--- config.mk ---
export PLATFORM = asap7
export DESIGN_NAME = wb_drain
export DESIGN_NICKNAME = d
export VERILOG_FILES = /design/src/rtl/wb_pkg.sv /design/src/rtl/wb_fifo2.sv /design/src/rtl/wb_drain.sv
export SDC_FILE = /design/constraint.sdc
export NUM_CORES = 1
export LEC_CHECK = 0
export BUFFER_PORTS_ARGS = -buffer_cell BUFx2_ASAP7_75t_R
export CAP_MARGIN = 20
export CORE_ASPECT_RATIO = 0.9
export CORE_MARGIN = 2
export CORE_UTILIZATION = 35
export CORNER = WC
export DETAILED_ROUTE_END_ITERATION = 16
export GPL_TIMING_DRIVEN = 0
export SLEW_MARGIN = 20
export SYNTH_ARGS = -nofsm -noshare
export SYNTH_HDL_FRONTEND = slang
export SYNTH_SLANG_ARGS = --single-unit
--- constraint.sdc ---
# times in ps, capacitances in fF
create_clock -name clk -period 1380 [get_ports clk]
set_input_delay 138 -clock clk [delete_from_list [all_inputs] [get_ports clk]]
set_output_delay 138 -clock clk [all_outputs]
set_load 10 [all_outputs]
--- src/rtl/wb_pkg.sv ---
// Shared types and constants for the write-back drain buffer (wb_drain).
package wb_pkg;

  localparam int REG_AW    = 4;
  localparam int NUM_REGS  = 16;
  // Widest DATAWIDTH the shared entry type can carry; narrower data is zero-extended.
  localparam int WB_DATA_W = 64;

  // One buffered register-file write. The destination field is called rd
  // because "reg" is a reserved word.
  typedef struct packed {
    logic [REG_AW-1:0]    rd;
    logic [WB_DATA_W-1:0] data;
  } wb_entry_t;

  // One-hot decode of a register index into the pending vector.
  function automatic logic [NUM_REGS-1:0] reg_onehot(input logic [REG_AW-1:0] r);
    logic [NUM_REGS-1:0] v;
    v    = '0;
    v[r] = 1'b1;
    return v;
  endfunction

endpackage

--- src/rtl/wb_fifo2.sv ---
// Two-in / two-out circular FIFO of wb_entry_t. Up to two pushes and two pops
// per cycle; exposes the two oldest entries, the occupancy and per-slot valid.
module wb_fifo2 import wb_pkg::*; #(
  parameter int DEPTH = 4
) (
  input  logic                      clk,
  input  logic                      reset,
  input  logic [1:0]                push_cnt,
  input  wb_entry_t                 push0,
  input  wb_entry_t                 push1,
  input  logic [1:0]                pop_cnt,
  output wb_entry_t                 head0,
  output wb_entry_t                 head1,
  output logic [$clog2(DEPTH):0]    count,
  output logic [DEPTH-1:0]          valid,
  output logic [DEPTH*REG_AW-1:0]   regs
);

  localparam int PTR_W = $clog2(DEPTH);
  localparam int CNT_W = PTR_W + 1;
  localparam logic [PTR_W-1:0] PTR_ONE = PTR_W'(1);

  wb_entry_t        mem_q [DEPTH];
  wb_entry_t        mem_d [DEPTH];
  logic [DEPTH-1:0] valid_q, valid_d;
  logic [PTR_W-1:0] rd_q, rd_d, wr_q, wr_d;
  logic [CNT_W-1:0] count_q, count_d;
  logic [PTR_W-1:0] rd1_s, wr1_s;

  assign rd1_s = rd_q + PTR_ONE;
  assign wr1_s = wr_q + PTR_ONE;
  assign head0 = mem_q[rd_q];
  assign head1 = mem_q[rd1_s];
  assign count = count_q;
  assign valid = valid_q;

  // Flatten the destination index of every slot for the pending decode.
  always_comb begin
    regs = '0;
    for (int i = 0; i < DEPTH; i++) begin
      regs[i*REG_AW +: REG_AW] = mem_q[i].rd;
    end
  end

  // Next-state: retire popped slots first, then fill pushed slots. Ready
  // throttling upstream guarantees pushes never land on a slot still occupied.
  always_comb begin
    mem_d   = mem_q;
    valid_d = valid_q;
    case (pop_cnt)
      2'd1: valid_d[rd_q] = 1'b0;
      2'd2: begin
        valid_d[rd_q]  = 1'b0;
        valid_d[rd1_s] = 1'b0;
      end
      default: valid_d = valid_q;
    endcase
    case (push_cnt)
      2'd1: begin
        mem_d[wr_q]   = push0;
        valid_d[wr_q] = 1'b1;
      end
      2'd2: begin
        mem_d[wr_q]    = push0;
        valid_d[wr_q]  = 1'b1;
        mem_d[wr1_s]   = push1;
        valid_d[wr1_s] = 1'b1;
      end
      default: mem_d = mem_q;
    endcase
    rd_d    = rd_q + PTR_W'(pop_cnt);
    wr_d    = wr_q + PTR_W'(push_cnt);
    count_d = count_q + CNT_W'(push_cnt) - CNT_W'(pop_cnt);
  end

  // Pointer, occupancy and valid state with synchronous reset.
  always_ff @(posedge clk) begin
    if (reset) begin
      rd_q    <= '0;
      wr_q    <= '0;
      count_q <= '0;
      valid_q <= '0;
    end else begin
      rd_q    <= rd_d;
      wr_q    <= wr_d;
      count_q <= count_d;
      valid_q <= valid_d;
    end
  end

  // Entry storage; contents are only meaningful where the slot is valid.
  always_ff @(posedge clk) begin
    mem_q <= mem_d;
  end

endmodule

--- src/rtl/wb_drain.sv ---
// Write-back drain buffer: merges two producers into a FIFO and drains up to
// two entries per cycle onto a dual-write register file port pair.
// Optional feature macro: WB_DRAIN_BYPASS_EN (same-cycle forwarding when empty).
module wb_drain import wb_pkg::*; #(
  parameter int DATAWIDTH = 32,
  parameter int DEPTH     = 4
) (
  input  logic                   clk,
  input  logic                   reset,
  input  logic                   p0_valid,
  output logic                   p0_ready,
  input  logic [REG_AW-1:0]      p0_reg,
  input  logic [DATAWIDTH-1:0]   p0_data,
  input  logic                   p1_valid,
  output logic                   p1_ready,
  input  logic [REG_AW-1:0]      p1_reg,
  input  logic [DATAWIDTH-1:0]   p1_data,
  input  logic                   stall,
  output logic                   write,
  output logic [REG_AW-1:0]      writeReg1,
  output logic [REG_AW-1:0]      writeReg2,
  output logic [DATAWIDTH-1:0]   writeData1,
  output logic [DATAWIDTH-1:0]   writeData2,
  output logic [NUM_REGS-1:0]    pending,
  output logic [$clog2(DEPTH):0] count
);

  localparam int CNT_W = $clog2(DEPTH) + 1;
  localparam logic [CNT_W-1:0] CNT_ONE = CNT_W'(1);
  localparam logic [CNT_W-1:0] CNT_TWO = CNT_W'(2);
  localparam logic [CNT_W-1:0] LIM0    = CNT_W'(DEPTH - 1);
  localparam logic [CNT_W-1:0] LIM1    = CNT_W'(DEPTH - 2);
`ifdef WB_DRAIN_BYPASS_EN
  localparam bit BYPASS_EN = 1'b1;
`else
  localparam bit BYPASS_EN = 1'b0;
`endif

  wb_entry_t               p0_ent_s, p1_ent_s;
  wb_entry_t               head0_s, head1_s;
  wb_entry_t               push0_s, push1_s;
  wb_entry_t               src0_s, src1_s;
  wb_entry_t               port1_s, port2_s;
  wb_entry_t               drive1_s, drive2_s;
  wb_entry_t               last1_q, last1_d, last2_q, last2_d;
  logic [CNT_W-1:0]        fifo_cnt_s;
  logic [DEPTH-1:0]        fifo_valid_s;
  logic [DEPTH*REG_AW-1:0] fifo_regs_s;
  logic [1:0]              push_cnt_s, pop_cnt_s, nsrc_s;
  logic                    acc0_s, acc1_s, bypass_s, write_s;
  logic [NUM_REGS-1:0]     pending_s;

  assign p0_ent_s = '{rd: p0_reg, data: WB_DATA_W'(p0_data)};
  assign p1_ent_s = '{rd: p1_reg, data: WB_DATA_W'(p1_data)};

  // Readiness looks only at the registered occupancy; this cycle's drain is not credited.
  assign p0_ready = !reset && (fifo_cnt_s <= LIM0);
  assign p1_ready = !reset && (fifo_cnt_s <= LIM1);
  assign acc0_s   = p0_valid && p0_ready;
  assign acc1_s   = p1_valid && p1_ready;

  wb_fifo2 #(.DEPTH(DEPTH)) u_fifo (
    .clk      (clk),
    .reset    (reset),
    .push_cnt (push_cnt_s),
    .push0    (push0_s),
    .push1    (push1_s),
    .pop_cnt  (pop_cnt_s),
    .head0    (head0_s),
    .head1    (head1_s),
    .count    (fifo_cnt_s),
    .valid    (fifo_valid_s),
    .regs     (fifo_regs_s)
  );

  // Choose the drain source (buffer heads or bypassed producers) and form the write pair.
  always_comb begin
    push1_s    = p1_ent_s;
    push_cnt_s = {1'b0, acc0_s} + {1'b0, acc1_s};
    pop_cnt_s  = 2'd0;
    port1_s    = head0_s;
    port2_s    = head0_s;
    bypass_s   = BYPASS_EN && (fifo_cnt_s == '0) && !stall && !reset;

    // A lone p1 takes the first free slot so the buffer stays gap-free.
    if (acc0_s) begin
      push0_s = p0_ent_s;
    end else begin
      push0_s = p1_ent_s;
    end

    if (bypass_s) begin
      src0_s     = push0_s;
      src1_s     = p1_ent_s;
      nsrc_s     = push_cnt_s;
      push_cnt_s = 2'd0;
    end else begin
      src0_s = head0_s;
      src1_s = head1_s;
      if (fifo_cnt_s >= CNT_TWO) begin
        nsrc_s = 2'd2;
      end else if (fifo_cnt_s == CNT_ONE) begin
        nsrc_s = 2'd1;
      end else begin
        nsrc_s = 2'd0;
      end
    end

    write_s = !reset && !stall && (nsrc_s != 2'd0);

    // Same destination: the younger value wins and the older write is dropped.
    case (nsrc_s)
      2'd2: begin
        if (src0_s.rd == src1_s.rd) begin
          port1_s = src1_s;
          port2_s = src1_s;
        end else begin
          port1_s = src0_s;
          port2_s = src1_s;
        end
      end
      default: begin
        port1_s = src0_s;
        port2_s = src0_s;
      end
    endcase

    if (write_s && !bypass_s) begin
      pop_cnt_s = nsrc_s;
    end else begin
      pop_cnt_s = 2'd0;
    end
  end

  // Write ports carry the new pair while writing, otherwise the last pair written.
  always_comb begin
    if (write_s) begin
      drive1_s = port1_s;
      drive2_s = port2_s;
    end else begin
      drive1_s = last1_q;
      drive2_s = last2_q;
    end
    last1_d = drive1_s;
    last2_d = drive2_s;
  end

  // Remember the last driven write-port values.
  always_ff @(posedge clk) begin
    if (reset) begin
      last1_q <= '0;
      last2_q <= '0;
    end else begin
      last1_q <= last1_d;
      last2_q <= last2_d;
    end
  end

  // Decode buffered destinations; bypassed entries never enter the buffer.
  always_comb begin
    pending_s = '0;
    for (int i = 0; i < DEPTH; i++) begin
      if (fifo_valid_s[i]) begin
        pending_s = pending_s | reg_onehot(fifo_regs_s[i*REG_AW +: REG_AW]);
      end else begin
        pending_s = pending_s;
      end
    end
  end

  assign write      = write_s;
  assign writeReg1  = drive1_s.rd;
  assign writeReg2  = drive2_s.rd;
  assign writeData1 = drive1_s.data[DATAWIDTH-1:0];
  assign writeData2 = drive2_s.data[DATAWIDTH-1:0];
  assign pending    = pending_s;
  assign count      = fifo_cnt_s;

  // Zero-extension bits of the shared entry type are carried but never driven out.
  if (DATAWIDTH < WB_DATA_W) begin : g_pad
    logic pad_unused_s;
    assign pad_unused_s = ^{drive1_s.data[WB_DATA_W-1:DATAWIDTH],
                            drive2_s.data[WB_DATA_W-1:DATAWIDTH]};
  end

endmodule

# [Yosys cells after proc, flatten, opt, wreduce, memory -nomap -nowiden]
# Index checks and enable logic that the tools add are counted.
[op_classes] n_eq_ne=7 muxes=44 reduce_logical=20 addsub=7 bitwise=13 order_cmp=25
[ops] op="two-way mux 68 bit" n=12
[ops] op="bitwise mux 272 bit" n=2
[ops] op="case mux 272 bit (2 select lines)" n=1
[ops] op="binary-select mux 68 bit (select 2 bit)" n=2
[ops] op="demux 68 bit (select 2 bit)" n=2
[ops] op="two-way mux 16 bit" n=4
[ops] op="bitwise OR 16 bit" n=3
[ops] op="< comparator 4 x 5 -> 1 bit (second input constant)" n=4
[ops] op="demux 1 bit (select 4 bit)" n=4
[ops] op="greater-or-equal comparator 4 x 1 -> 1 bit (second input constant)" n=4
[ops] op="logical AND 1 bit" n=16
[ops] op="case mux 4 bit (2 select lines)" n=2
[ops] op="greater-or-equal comparator 3 bit (second input constant)" n=4
[ops] op="< comparator 2 x 3 -> 1 bit (second input constant)" n=4
[ops] op="inverter 2 -> 3 bit" n=4
[ops] op="two-way mux 1 bit" n=9
[ops] op="bitwise AND 4 bit" n=2
[ops] op="demux 1 bit (select 2 bit)" n=4
[ops] op="greater-or-equal comparator 2 x 1 -> 1 bit (second input constant)" n=4
[ops] op="inverter 4 bit" n=2
[ops] op="bitwise OR 4 bit" n=2
[ops] op="equality test 2 bit (second input constant)" n=3
[ops] op="<= comparator 3 x 2 -> 1 bit (second input constant)" n=2
[ops] op="< comparator 3 x 1 -> 1 bit (second input constant)" n=2
[ops] op="other kinds (12)" n=18
[totals] regBits=419 wordCells=134 in_bits=77

# [Longest topological paths before layout]
# Gate-level depths: netlist of run 1.
[logic_depth] ltp_word=11 ltp_mapped=10 ltp_nobuf=8

# [Modules after synthesis]
# From an unflattened synthesis of run 1, not the netlist that was laid out.
[hier_totals] hier_cells=2967 area_unflattened_um2=344.190
[modules_own_cells] module="wb_fifo2" area_each_um2=251.709 cells_each=2144 instances=1
[modules_own_cells] module="wb_drain" area_each_um2=92.481 cells_each=823 instances=1

# [Worst setup path before layout of run 1]
# No wires, ideal clock.
[synth_path] path_type="input port to output port" startpoint="input reset" endpoint="output writeData1[29]" arrival_ps=563.5 setup_slack_ps=678.5 path_stages=8 path_cell_list="BUFx3 OR2x2 AO21x1 BUFx2 INVx2 BUFx2 OA31x2 AO22x1"
[synth_between] elab_chain_cells=4
[synth_lines] item="from (decl)" line="wb_drain.sv:9" source="input logic reset,"
[synth_lines] item="zero test 1 bit" line="wb_drain.sv:109" source="write_s = !reset && !stall && (nsrc_s != 2'd0);"
[synth_lines] item="logical AND 1 bit (2 in a row)" line="wb_drain.sv:109"
[synth_lines] item="named net write" line="wb_drain.sv:19" source="output logic write,"
[synth_lines] item="two-way mux 68 bit" line="wb_drain.sv:137" source="if (write_s) begin"
[synth_lines] item="to (decl)" line="wb_drain.sv:22" source="output logic [DATAWIDTH-1:0] writeData1,"
# The timed path passes the listed nets, and every way through them passes these cells.

# [Worst setup path after layout of run 1]
[layout_path] startpoint="register u_fifo.rd_q[0]" endpoint="output writeData1[4]"
[layout_between] elab_chain_cells=9 word_cells_on_any_way=13 classes_between="add/sub: 1; eq/ne: 1; mux: 9; bitwise: 2"
[layout_lines] item="from (decl)" line="wb_fifo2.sv:26" source="logic [PTR_W-1:0] rd_q, rd_d, wr_q, wr_d;"
[layout_lines] item="from (signal assigned)" line="wb_fifo2.sv:84" source="rd_q <= rd_d;"
[layout_lines] item="adder 2 x 1 -> 2 bit" line="wb_fifo2.sv:30" source="assign rd1_s = rd_q + PTR_ONE;"
[layout_lines] item="inverter 2 -> 3 bit (implied by the code)" line="wb_fifo2.sv:33" source="assign head1 = mem_q[rd1_s];"
[layout_lines] item="binary-select mux 68 bit (select 2 bit)" line="wb_fifo2.sv:33"
[layout_lines] item="two-way mux 68 bit (implied by the code) (2 in a row)" line="wb_fifo2.sv:33"
[layout_lines] item="equality test 4 bit" line="wb_drain.sv:114" source="if (src0_s.rd == src1_s.rd) begin"
[layout_lines] item="two-way mux 68 bit" line="wb_drain.sv:114"
[layout_lines] item="two-way mux 68 bit *" line="wb_drain.sv:112" source="case (nsrc_s)"
[layout_lines] item="two-way mux 68 bit *" line="wb_drain.sv:137"
# Every way passes the cells marked *; elsewhere a longest branch is shown, timed or not. The select of a mux whose other input is x is not followed.

==> impl_metrics.py, run 1 <==
metrics = {
    "global_route": {
        "grt_pass1_vias": 16318,
        "gr-total-overflow": 0,
        "grt_max_degree": 21,
        "grt_pass1_wl_mm": 10.1,
        "grt_util_all_layers_pct": 9.81,
    },
    "critical_path": {
        "worst-r2r-cell-count": 8,
        "worstSetupStartpointType": "register",
        "worstSetupPathType": "register to primary output",
        "worst_r2r_endpoint": "u_fifo.mem_q[230]$_DFFE_PP_",
        "timing.rr.start": "u_fifo.count[0]$_SDFF_PP0_",
        "timing.critical_path.arrival_ps": 723,
        "critical_path.endpoint_type": "primary output",
        "critPathRequiredTime_ps": 1242,
        "worst-path-max-fanout": 10,
        "r2r_setup_slack_ps": 799,
    },
    "routing": {
        "vias": 18626,
        "m3RoutedLength_mm": 3.26,
        "remaining_drc_errors": 0,
        "drt_m2_wl_mm": 2.62,
        "post_drt_via_cell_ratio": 8.54,
        "routed_wl_mm": 7.18,
        "detail_route.first_pass.iterations": 5,
        "wl_m4_mm": 1.06,
        "final_antenna_net_count": 0,
        "drt_iter0_markers": 643,
        "routedWlPerCell_um": 3.29,
    },
    "sta": {
        "worst_setup_slack_final_ps": 519,
        "totalNegativeSetupSlack_ps": 0,
        "finalSetupViolations": 0,
        "final-max-slew-violation-count": 0,
        "final_period_minus_worst_setup_slack_ps": 861,
        "rsz0062_at_grt": "no",
        "finClkSkew_ps": 12.0,
        "final_min_period_over_clock_period_pct": 62.4,
        "timing_hold_violations_final": 0,
        "worst_hold_slack_ps": 47.2,
        "clock.fmax_mhz": 1160,
        "worst_slew_margin_rel_pct": 55.5,
        "worstMarginPinSlew_ps": 142,
    },
    "place": {
        "port_buffers": 169,
        "dp_slack_ps": 642,
        "globalplace.congestion": 0.622,
        "dpl.cell_count": 2155,
        "hpwlAfterDp_mm": 5.50,
    },
    "finish": {
        "antenna-diode-count": 0,
        "layout-drive-gt1-share_pct": 45.2,
        "final_cells": 2182,
        "finish.net_count": 2035,
        "areaGrowthSynthToFinish_pct": 11.5,
    },
    "cts": {
        "cts_max_level": 1,
        "cts_tree": "built",
        "ctsLongestPathBuffers": 3,
        "hold_buf_cts": 0,
        "number_of_buffers_inserted_to_repair_setup_after_cts": 0,
        "insertion_delay_ps": 123,
        "worst_setup_hold_path_clk_slew_ps": 22,
        "cts.repair.resized": 0,
        "cts_root_buffer": "BUFx8_ASAP7_75t_R",
        "tritoncts_num_sinks": 227,
        "cts_inserted_buffers": 16,
    },
    "synthesis": {
        "post_synthesis_cell_area_um2": 216,
        "synth-xor-area-share_pct": 0.594,
        "main_combinational_cell_family_by_area_after_synthesis": "compound AO/OA/AOI/OAI gates",
        "synth_compound_area_share_pct": 43.0,
        "post_synthesis_sequential_element_count": 227,
        "synth_simple_gate_area_share_pct": 13.7,
        "synth_seq_area_share_pct": 30.7,
        "yosys_warnings": 1,
        "syn-num-nets": 1848,
        "synthCells": 1770,
        "synth_area_per_cell_um2": 0.122,
        "synth_adder_area_share_pct": 0.155,
        "yosysTopAreaCellShare_pct": 30.7,
        "yosysTopAreaCell": "DFFHQNx1_ASAP7_75t_R",
        "synth.area.top_cells": "DFFHQNx1_ASAP7_75t_R (31%), AO221x1_ASAP7_75t_R (11%), OA211x2_ASAP7_75t_R (8.0%)",
        "synth.lib_cells_used.distinct": 38,
    },
    "floorplanning": {
        "core_um2": 606,
        "floorplan.die.height_um": 27.6,
        "i_o_pin_cnt": 171,
        "initial_core_utilization_pct": 35.7,
        "floorplan.die.width_um": 30.2,
        "floorplan.die_area_um2": 832,
        "floorplan.rows": 86,
    },
    "worst_hold_path": {
        "min_delay_path_depth": 2,
        "worstHoldStart": "reset",
        "min_to": "u_fifo.valid[1]$_SDFF_PP0_",
        "hp-class": "primary input to register",
    },
    "flow_run": {
        "number_of_maximum_capacitance_constraint_violations": 0,
    },
    "power": {
        "vdd_drop_max_uv": 1030,
        "p_leak_nw": 3120,
        "powerDensity_nw_per_um2": 3740,
    },
    "run_status": {
        "run_status": "finished, final reports clean",
    },
}
## worst max-delay path, stage by stage (launching register included)
cell,delay [ps]
DFFHQNx1_ASAP7_75t_R,90
BUFx12f_ASAP7_75t_R,40
INVx3_ASAP7_75t_R,23
BUFx3_ASAP7_75t_R,45
AO211x2_ASAP7_75t_R,54
AND4x1_ASAP7_75t_R,59
NOR2x1_ASAP7_75t_R,50
BUFx2_ASAP7_75t_R,71
OA31x2_ASAP7_75t_R,47
AO22x1_ASAP7_75t_R,52
BUFx2_ASAP7_75t_R,62
## synth_stat cells
| master | instances |
|---|---|
| DFFHQNx1_ASAP7_75t_R | 227 |
| INVx1_ASAP7_75t_R | 221 |
| AO221x1_ASAP7_75t_R | 161 |
| OA21x2_ASAP7_75t_R | 152 |
| AO21x1_ASAP7_75t_R | 151 |
| OA211x2_ASAP7_75t_R | 149 |
| BUFx2_ASAP7_75t_R | 142 |
| AND2x2_ASAP7_75t_R | 111 |
| NAND2x1_ASAP7_75t_R | 107 |
| AO32x1_ASAP7_75t_R | 48 |
| BUFx3_ASAP7_75t_R | 48 |
| NOR2x1_ASAP7_75t_R | 46 |
| OR3x1_ASAP7_75t_R | 36 |
| AO22x1_ASAP7_75t_R | 32 |
| OA31x2_ASAP7_75t_R | 32 |
| AO21x2_ASAP7_75t_R | 23 |
| AND3x1_ASAP7_75t_R | 22 |
| AOI21x1_ASAP7_75t_R | 9 |
| OAI21x1_ASAP7_75t_R | 7 |
| OR2x2_ASAP7_75t_R | 7 |
| XNOR2x2_ASAP7_75t_R | 6 |
| AO211x2_ASAP7_75t_R | 5 |
| BUFx6f_ASAP7_75t_R | 5 |
| AOI22x1_ASAP7_75t_R | 3 |
| AND4x1_ASAP7_75t_R | 2 |
| BUFx12f_ASAP7_75t_R | 2 |
| BUFx4f_ASAP7_75t_R | 2 |
| INVx2_ASAP7_75t_R | 2 |
| OR5x1_ASAP7_75t_R | 2 |
| XOR2x2_ASAP7_75t_R | 2 |
| AO22x2_ASAP7_75t_R | 1 |
| AO31x2_ASAP7_75t_R | 1 |
| AOI211x1_ASAP7_75t_R | 1 |
| FAx1_ASAP7_75t_R | 1 |
| INVx3_ASAP7_75t_R | 1 |
| MAJx2_ASAP7_75t_R | 1 |
| NOR3x1_ASAP7_75t_R | 1 |
| OR4x1_ASAP7_75t_R | 1 |
## cell type report
cell class                 count  area (um2)
buffer                       199        16.0
inverter                     224        9.86
sequential                   227        66.2
clock buffer                  24        6.02
tap                          216        6.30
fill                        3145         365
multi-input combinational   1120         124
timing repair buffer         169        12.3
clock inverter                 3       0.219
## worst max path at each step
stage / startpoint / end / slack (ps) / depth (start not counted)
CTS: u_fifo.rd_q[0]$_SDFF_PP0_ / writeData1[4] / 517 / 10
floorplan: reset / writeData1[29] / 678 / 8
global placement: reset / writeData1[31] / 645 / 9
detailed placement: reset / writeData1[31] / 642 / 9
global route: u_fifo.rd_q[0]$_SDFF_PP0_ / writeData1[4] / 494 / 10
finish: u_fifo.rd_q[0]$_SDFF_PP0_ / writeData1[4] / 519 / 10
## metal layers
metal	GRT usage (%)	vias up	part of all wire, %
M6	0	0	0.042
M7	0	-	0
M3	19.3	1629	45
M1	-	6755	-
M2	22.4	10041	36
M4	4.10	197	15
M5	1.96	4	3.4
## per-stage QoR
stage	area [um2]	total power, mW	utilization (%)
final	241	0.900	39.8
after global routing	241	0.926	39.8
after CTS	241	0.897	39.8
after detailed placement	235	0.772	38.7
after global placement	235	0.767	38.7
after floorplan	216	0.689	-
## power breakdown
| part | internal (mW) | switching, mW | leakage [nW] |
|---|---|---|---|
| combinational | 0.205 | 0.261 | 2330 |
| clock | 0.0710 | 0.0573 | 130 |
| sequential | 0.262 | 0.0401 | 657 |
## layout by cell type, fill, tap and decap left out, types with 5 or more instances in the layout
cell	n
BUFx2_ASAP7_75t_R	314
DFFHQNx1_ASAP7_75t_R	227
INVx1_ASAP7_75t_R	221
AO221x1_ASAP7_75t_R	161
OA21x2_ASAP7_75t_R	152
AO21x1_ASAP7_75t_R	151
OA211x2_ASAP7_75t_R	149
AND2x2_ASAP7_75t_R	111
NAND2x1_ASAP7_75t_R	107
BUFx3_ASAP7_75t_R	48
AO32x1_ASAP7_75t_R	48
NOR2x1_ASAP7_75t_R	46
OR3x1_ASAP7_75t_R	36
OA31x2_ASAP7_75t_R	32
AO22x1_ASAP7_75t_R	32
AO21x2_ASAP7_75t_R	23
AND3x1_ASAP7_75t_R	22
BUFx16f_ASAP7_75t_R	14
AOI21x1_ASAP7_75t_R	9
OR2x2_ASAP7_75t_R	7
OAI21x1_ASAP7_75t_R	7
XNOR2x2_ASAP7_75t_R	6
BUFx6f_ASAP7_75t_R	5
AO211x2_ASAP7_75t_R	5
BUFx4f_ASAP7_75t_R	5
## sequential cells by signal (all words and copies together) (netlist names)
name,cells
last1_q,36
last2_q,36
u_fifo.count,3
u_fifo.mem_q,128
u_fifo.rd_q,2
u_fifo.regs,16
u_fifo.valid,4
u_fifo.wr_q,2
## logic make-up after synthesis
kind of cell	Yosys count
xor+xnor	8
fa+ha+maj	2
flops	227
compound gates	775
buf+inv	423
simple gates	335
No activity file was read; power rests on OpenSTA's default activity.
==> inputs of run 2 (changes only) <==
- clock period: 1380 -> 710 ps (I/O delays scaled with it)
==> impl_metrics.py, run 2 (synthesis gave the netlist of run 1 again) <==
metrics = {
    "global_route": {
        "grt_pass1_wl_mm": 10.2,
        "grt_pass1_vias": 16385,
        "grt_util_all_layers_pct": 9.86,
        "gr-total-overflow": 0,
        "grt_max_degree": 21,
    },
    "critical_path": {
        "timing.critical_path.buf_inv": 3,
        "worstSetupPathType": "register to primary output",
        "critical_path.endpoint_type": "primary output",
        "timing.critical_path.arrival_ps": 684,
        "path_delay_family": "compound AO/OA/AOI/OAI gates",
        "critPathRequiredTime_ps": 639,
        "worst-path-max-fanout": 10,
        "timing.critical_path.slowest_stage_cell": "OR5x1_ASAP7_75t_R",
        "crit_path_max_incr_delay_ps": 86,
        "cp_cell_sequence": "BUFx12, OR2x2, OA211x2, OR5x1, AO22x2, BUFx6f, OA31x2, AO22x2, BUFx6f",
        "worstSetupStartpointType": "register",
    },
    "finish": {
        "final_cells": 2195,
        "areaGrowthSynthToFinish_pct": 15.3,
        "most-common-layout-cells": "DFFHQNx1_ASAP7_75t_R (227), INVx1_ASAP7_75t_R (221), BUFx2_ASAP7_75t_R (220)",
        "layout.cells.most_common": "DFFHQNx1_ASAP7_75t_R",
        "finish.net_count": 2048,
        "layout-drive-gt1-share_pct": 47.3,
        "largest_register_ff_count": 128,
        "layout_top_registers": "u_fifo.mem_q x128, last1_q x36, last2_q x36",
        "post-route-util_pct": 41.1,
        "antenna-diode-count": 0,
        "register_with_the_most_flip_flops": "u_fifo.mem_q",
    },
    "worst_hold_path": {
        "hp-class": "primary input to register",
    },
    "cts": {
        "ctsLongestPathBuffers": 3,
        "cts_max_level": 1,
        "worst_setup_hold_path_clk_slew_ps": 23,
        "cts_inserted_buffers": 16,
        "insertion_delay_ps": 122,
        "tritoncts_num_sinks": 227,
        "cts_root_buffer": "BUFx8_ASAP7_75t_R",
        "cts_tree": "built",
    },
    "routing": {
        "routed_wl_mm": 7.22,
        "detail_route.first_pass.iterations": 5,
        "remaining_drc_errors": 0,
        "post_drt_via_cell_ratio": 8.53,
        "final_antenna_net_count": 0,
        "drt_m2_wl_mm": 2.63,
        "vias": 18730,
        "wl_m4_mm": 1.07,
        "routedWlPerCell_um": 3.29,
        "drt_iter0_markers": 651,
        "m3RoutedLength_mm": 3.26,
    },
    "place": {
        "dpl.cell_count": 2155,
        "globalplace.congestion": 0.622,
        "port_buffers": 169,
        "dp_slack_ps": 49.1,
        "hpwlAfterDp_mm": 5.50,
    },
    "sta": {
        "finalSetupViolations": 33,
        "worstMarginPinSlew_ps": 150,
        "worst_setup_slack_final_ps": -44.7,
        "worst_slew_margin_rel_pct": 53.1,
        "final-max-slew-violation-count": 0,
        "finClkSkew_ps": 11.3,
        "final_min_period_over_clock_period_pct": 106,
        "clock.fmax_mhz": 1330,
        "timing_hold_violations_final": 0,
        "rsz0062_at_grt": "yes",
        "final_period_minus_worst_setup_slack_ps": 755,
    },
    "floorplanning": {
        "i_o_pin_cnt": 171,
        "core_um2": 606,
        "floorplan.rows": 86,
        "floorplan.die.height_um": 27.6,
        "floorplan.die_area_um2": 832,
        "initial_core_utilization_pct": 35.7,
        "floorplan.die.width_um": 30.2,
    },
    "power": {
        "p_leak_nw": 3450,
        "powerDensity_nw_per_um2": 7290,
        "vdd_drop_max_uv": 2210,
    },
    "flow_run": {
        "number_of_maximum_capacitance_constraint_violations": 0,
    },
    "run_status": {
        "run_status": "finished, violations left",
        "violations": "setup timing",
    },
}
run 2: cell count changes in the layout (fill, tap and decap cells not counted), sizes merged:
cell	change
BUF	+13
run 2: path summary, 6_finish.rpt:
| path | start | endpoint | slack [ps] | depth (start not counted) |
|---|---|---|---|---|
| worst max-delay path | u_fifo.rd_q[0]$_SDFF_PP0_ | writeData1[13] | -45 | 9 |
| worst min-delay path | p1_data[13] | u_fifo.mem_q[217]$_DFFE_PP_ | 19 | 3 |
| worst max register to register | u_fifo.count[1]$_SDFF_PP0_ | u_fifo.mem_q[229]$_DFFE_PP_ | 128 | 9 |
| worst min register to register | last2_q[64]$_SDFF_PP0_ | last2_q[64]$_SDFF_PP0_ | 100 | 2 |
run 2: report_power, final:
group | internal [mW] | total, mW | switching (mW)
Sequential | 0.510 | 0.586 | 0.0761
Combinational | 0.453 | 0.979 | 0.524
Clock | 0.138 | 0.250 | 0.112
run 2: metal layers:
layer	vias up	global-route usage (%)	part of all wire, %
M1	6781	-	-
M2	10038	22.6	36
M3	1685	19.3	45
M4	226	4.10	15
M5	0	2.12	3.6
M6	0	0	0
M7	-	0	0
run 2: layout make-up:
class / instances / area [um2]
plain buffers: 199 / 18.2
flip-flops and latches: 227 / 66.2
well taps: 216 / 6.30
multi-input cells: 1120 / 124
clock buffers: 24 / 6.02
inverters: 224 / 9.86
clock inverters: 3 / 0.219
repair buffers: 182 / 17.7
fillers: 3127 / 357
run 2: stage by stage:
stage / total power, mW / setup TNS (ps) / area, um2 / hold WS [ps]
6_report: 1.82 / -1268 / 249 / 18.7
5_1_grt: 1.87 / -2141 / 249 / 13.9
4_1_cts: 1.79 / -1168 / 246 / 14.3
3_5_place_dp: 1.50 / 0 / 235 / 99.4
3_3_place_gp: 1.49 / 0 / 235 / 98.2
2_1_floorplan: 1.34 / 0 / 216 / 94.1
run 2: worst min-delay path: cells and delay by family:
| family | cells | cell delay, ps |
|---|---|---|
| AO/OA/AOI/OAI | 2 | 61 |
| buffers and inverters | 1 | 30 |
run 2: repair_timing:
| item | 4_1_cts | 5_1_grt |
|---|---|---|
| endpoints found under the setup margin | 67 | 67 |
| setup buffers | 5 | 3 |
| pin swaps | 3 | 3 |
| gates cloned | 0 | 3 |
| hold buffers | 2 | 0 |
| endpoints found under the hold margin | 4 | 0 |
| resized for setup | 216 | 69 |
==> inputs of run 3 (changes only) <==
- TNS_END_PERCENT: unset -> 1
==> impl_metrics.py, run 3 (synthesis gave the netlist of run 1 again) <==
metrics = {
    "finish": {
        "areaGrowthSynthToFinish_pct": 14.3,
        "layout_top_registers": "u_fifo.mem_q x128, last1_q x36, last2_q x36",
        "layout-drive-gt1-share_pct": 47.0,
        "most-common-layout-cells": "DFFHQNx1_ASAP7_75t_R (227), BUFx2_ASAP7_75t_R (225), INVx1_ASAP7_75t_R (221)",
        "finish.net_count": 2043,
        "post-route-util_pct": 40.7,
        "largest_register_ff_count": 128,
        "register_with_the_most_flip_flops": "u_fifo.mem_q",
        "antenna-diode-count": 0,
        "nFillCells": 3130,
        "layout.cells.most_common": "DFFHQNx1_ASAP7_75t_R",
    },
    "sta": {
        "final_min_period_over_clock_period_pct": 106,
        "worstMarginPinSlew_ps": 143,
        "clock.fmax_mhz": 1330,
        "worst_slew_margin_rel_pct": 55.3,
        "totalNegativeSetupSlack_ps": -1187,
        "finClkSkew_ps": 12.0,
        "worst_setup_slack_final_ps": -41.5,
        "worst_hold_slack_ps": 17.8,
        "final-max-slew-violation-count": 0,
        "finalSetupViolations": 48,
        "timing_hold_violations_final": 0,
        "final_period_minus_worst_setup_slack_ps": 751,
        "rsz0062_at_grt": "yes",
    },
    "power": {
        "sw_frac_of_total_pct": 39.3,
        "vdd_drop_max_uv": 2160,
        "net_switching_mw": 0.709,
        "p_leak_nw": 3380,
        "clock_power_share_pct": 13.9,
        "p_int_mw": 1.09,
        "pwr-share-comb_pct": 53.6,
        "p_seq_share_pct": 32.6,
        "powerDensity_nw_per_um2": 7310,
    },
    "worst_hold_path": {
        "hp-class": "primary input to register",
    },
    "global_route": {
        "grt_max_degree": 21,
        "grt_pass1_wl_mm": 10.1,
        "grt_pass1_vias": 16379,
        "grt_util_all_layers_pct": 9.84,
        "gr-total-overflow": 0,
    },
    "floorplanning": {
        "floorplan.die.height_um": 27.6,
        "floorplan.die.width_um": 30.2,
        "floorplan.die_area_um2": 832,
        "i_o_pin_cnt": 171,
        "core_um2": 606,
        "initial_core_utilization_pct": 35.7,
        "floorplan.rows": 86,
    },
    "critical_path": {
        "worstSetupPathType": "register to primary output",
        "timing.critical_path.arrival_ps": 680,
        "worst-path-max-fanout": 10,
        "critical_path.endpoint_type": "primary output",
        "worstSetupStartpointType": "register",
        "critPathRequiredTime_ps": 639,
    },
    "run_status": {
        "violations": "setup timing",
        "run_status": "finished, violations left",
    },
    "routing": {
        "routedWlPerCell_um": 3.29,
        "detail_route.first_pass.iterations": 7,
        "remaining_drc_errors": 0,
        "final_antenna_net_count": 0,
        "routed_wl_mm": 7.21,
        "post_drt_via_cell_ratio": 8.58,
        "drt_iter0_markers": 597,
        "vias": 18800,
    },
    "cts": {
        "tritoncts_num_sinks": 227,
        "insertion_delay_ps": 123,
        "cts_root_buffer": "BUFx8_ASAP7_75t_R",
        "cts_max_level": 1,
        "ctsLongestPathBuffers": 3,
        "worst_setup_hold_path_clk_slew_ps": 23,
        "cts_inserted_buffers": 16,
        "cts_tree": "built",
    },
    "flow_run": {
        "number_of_maximum_capacitance_constraint_violations": 0,
    },
    "place": {
        "port_buffers": 169,
        "globalplace.congestion": 0.622,
        "hpwlAfterDp_mm": 5.50,
    },
}
[run 3: cell types whose count changed in the layout (fill, tap and decap cells not counted), sizes merged]
cell / before / now
BUF: 405 / 400
[run 3: layout make-up]
cell class              count  area [um2]  share of cell area, %
flip-flops and latches    227        66.2                   26.8
clock inverters             3       0.219                 0.0886
well taps                 216        6.30                   2.55
clock buffers              24        6.02                   2.44
plain buffers             199        17.1                   6.95
inverters                 224        9.87                   4.00
repair buffers            177        16.6                   6.72
multi-input cells        1120         124                   50.4
[run 3: timing repair]
action                                  in CTS  in global routing
endpoints found under the setup margin      67                 67
pin swaps                                    2                  2
setup buffers                                3                  2
gates cloned                                 0                  1
endpoints found under the hold margin        4                  0
resized for setup                          207                 34
hold buffers                                 2                  0
[run 3: worst max-delay path: stages (launching register included)]
cell and delay [ps]:
DFFHQNx1_ASAP7_75t_R 80, BUFx12_ASAP7_75t_R 49, OR2x2_ASAP7_75t_R 38, OA211x2_ASAP7_75t_R 54
OR5x1_ASAP7_75t_R 86, AO22x2_ASAP7_75t_R 70, BUFx6f_ASAP7_75t_R 47, OA31x2_ASAP7_75t_R 41
AO22x2_ASAP7_75t_R 48, BUFx6f_ASAP7_75t_R 38
[run 3: final timing paths]
check / start / end / slack [ps] / depth (start not counted)
worst max register to register: u_fifo.count[1]$_SDFF_PP0_ / u_fifo.mem_q[24]$_DFFE_PP_ / 127 / 9
worst min register to register: last2_q[64]$_SDFF_PP0_ / last2_q[64]$_SDFF_PP0_ / 100 / 2
worst min-delay path: p1_data[13] / u_fifo.mem_q[217]$_DFFE_PP_ / 18 / 3
worst max-delay path: u_fifo.rd_q[0]$_SDFF_PP0_ / writeData1[4] / -41 / 9
[run 3: power by group through the flow]
stage | registers (mW) | clock network, mW | logic (mW)
floorplan | 0.588 | 0 | 0.749
global placement | 0.598 | 0 | 0.891
detailed placement | 0.599 | 0 | 0.899
CTS | 0.588 | 0.251 | 0.949
global route | 0.595 | 0.260 | 1.00
finish | 0.587 | 0.250 | 0.967
[run 3: layer usage]
metal	global-route usage (%)	vias up	routed length, um
M1	-	6771	-
M3	19.3	1678	3240
M2	22.4	10132	2610
M6	0	0	2
M7	0	-	0
M5	2.13	4	267
M4	4.16	215	1090
[run 3: through the flow]
step | cells | setup slack, ps | instance area (um2) | power (mW)
detailed placement | 2155 | 49.1 | 235 | 1.50
finish | 2190 | -41.5 | 247 | 1.80
global placement | 2155 | 48.5 | 235 | 1.49
floorplan | 1770 | 122 | 216 | 1.34
global route | 2190 | -59.0 | 247 | 1.86
CTS | 2187 | -46.2 | 246 | 1.79
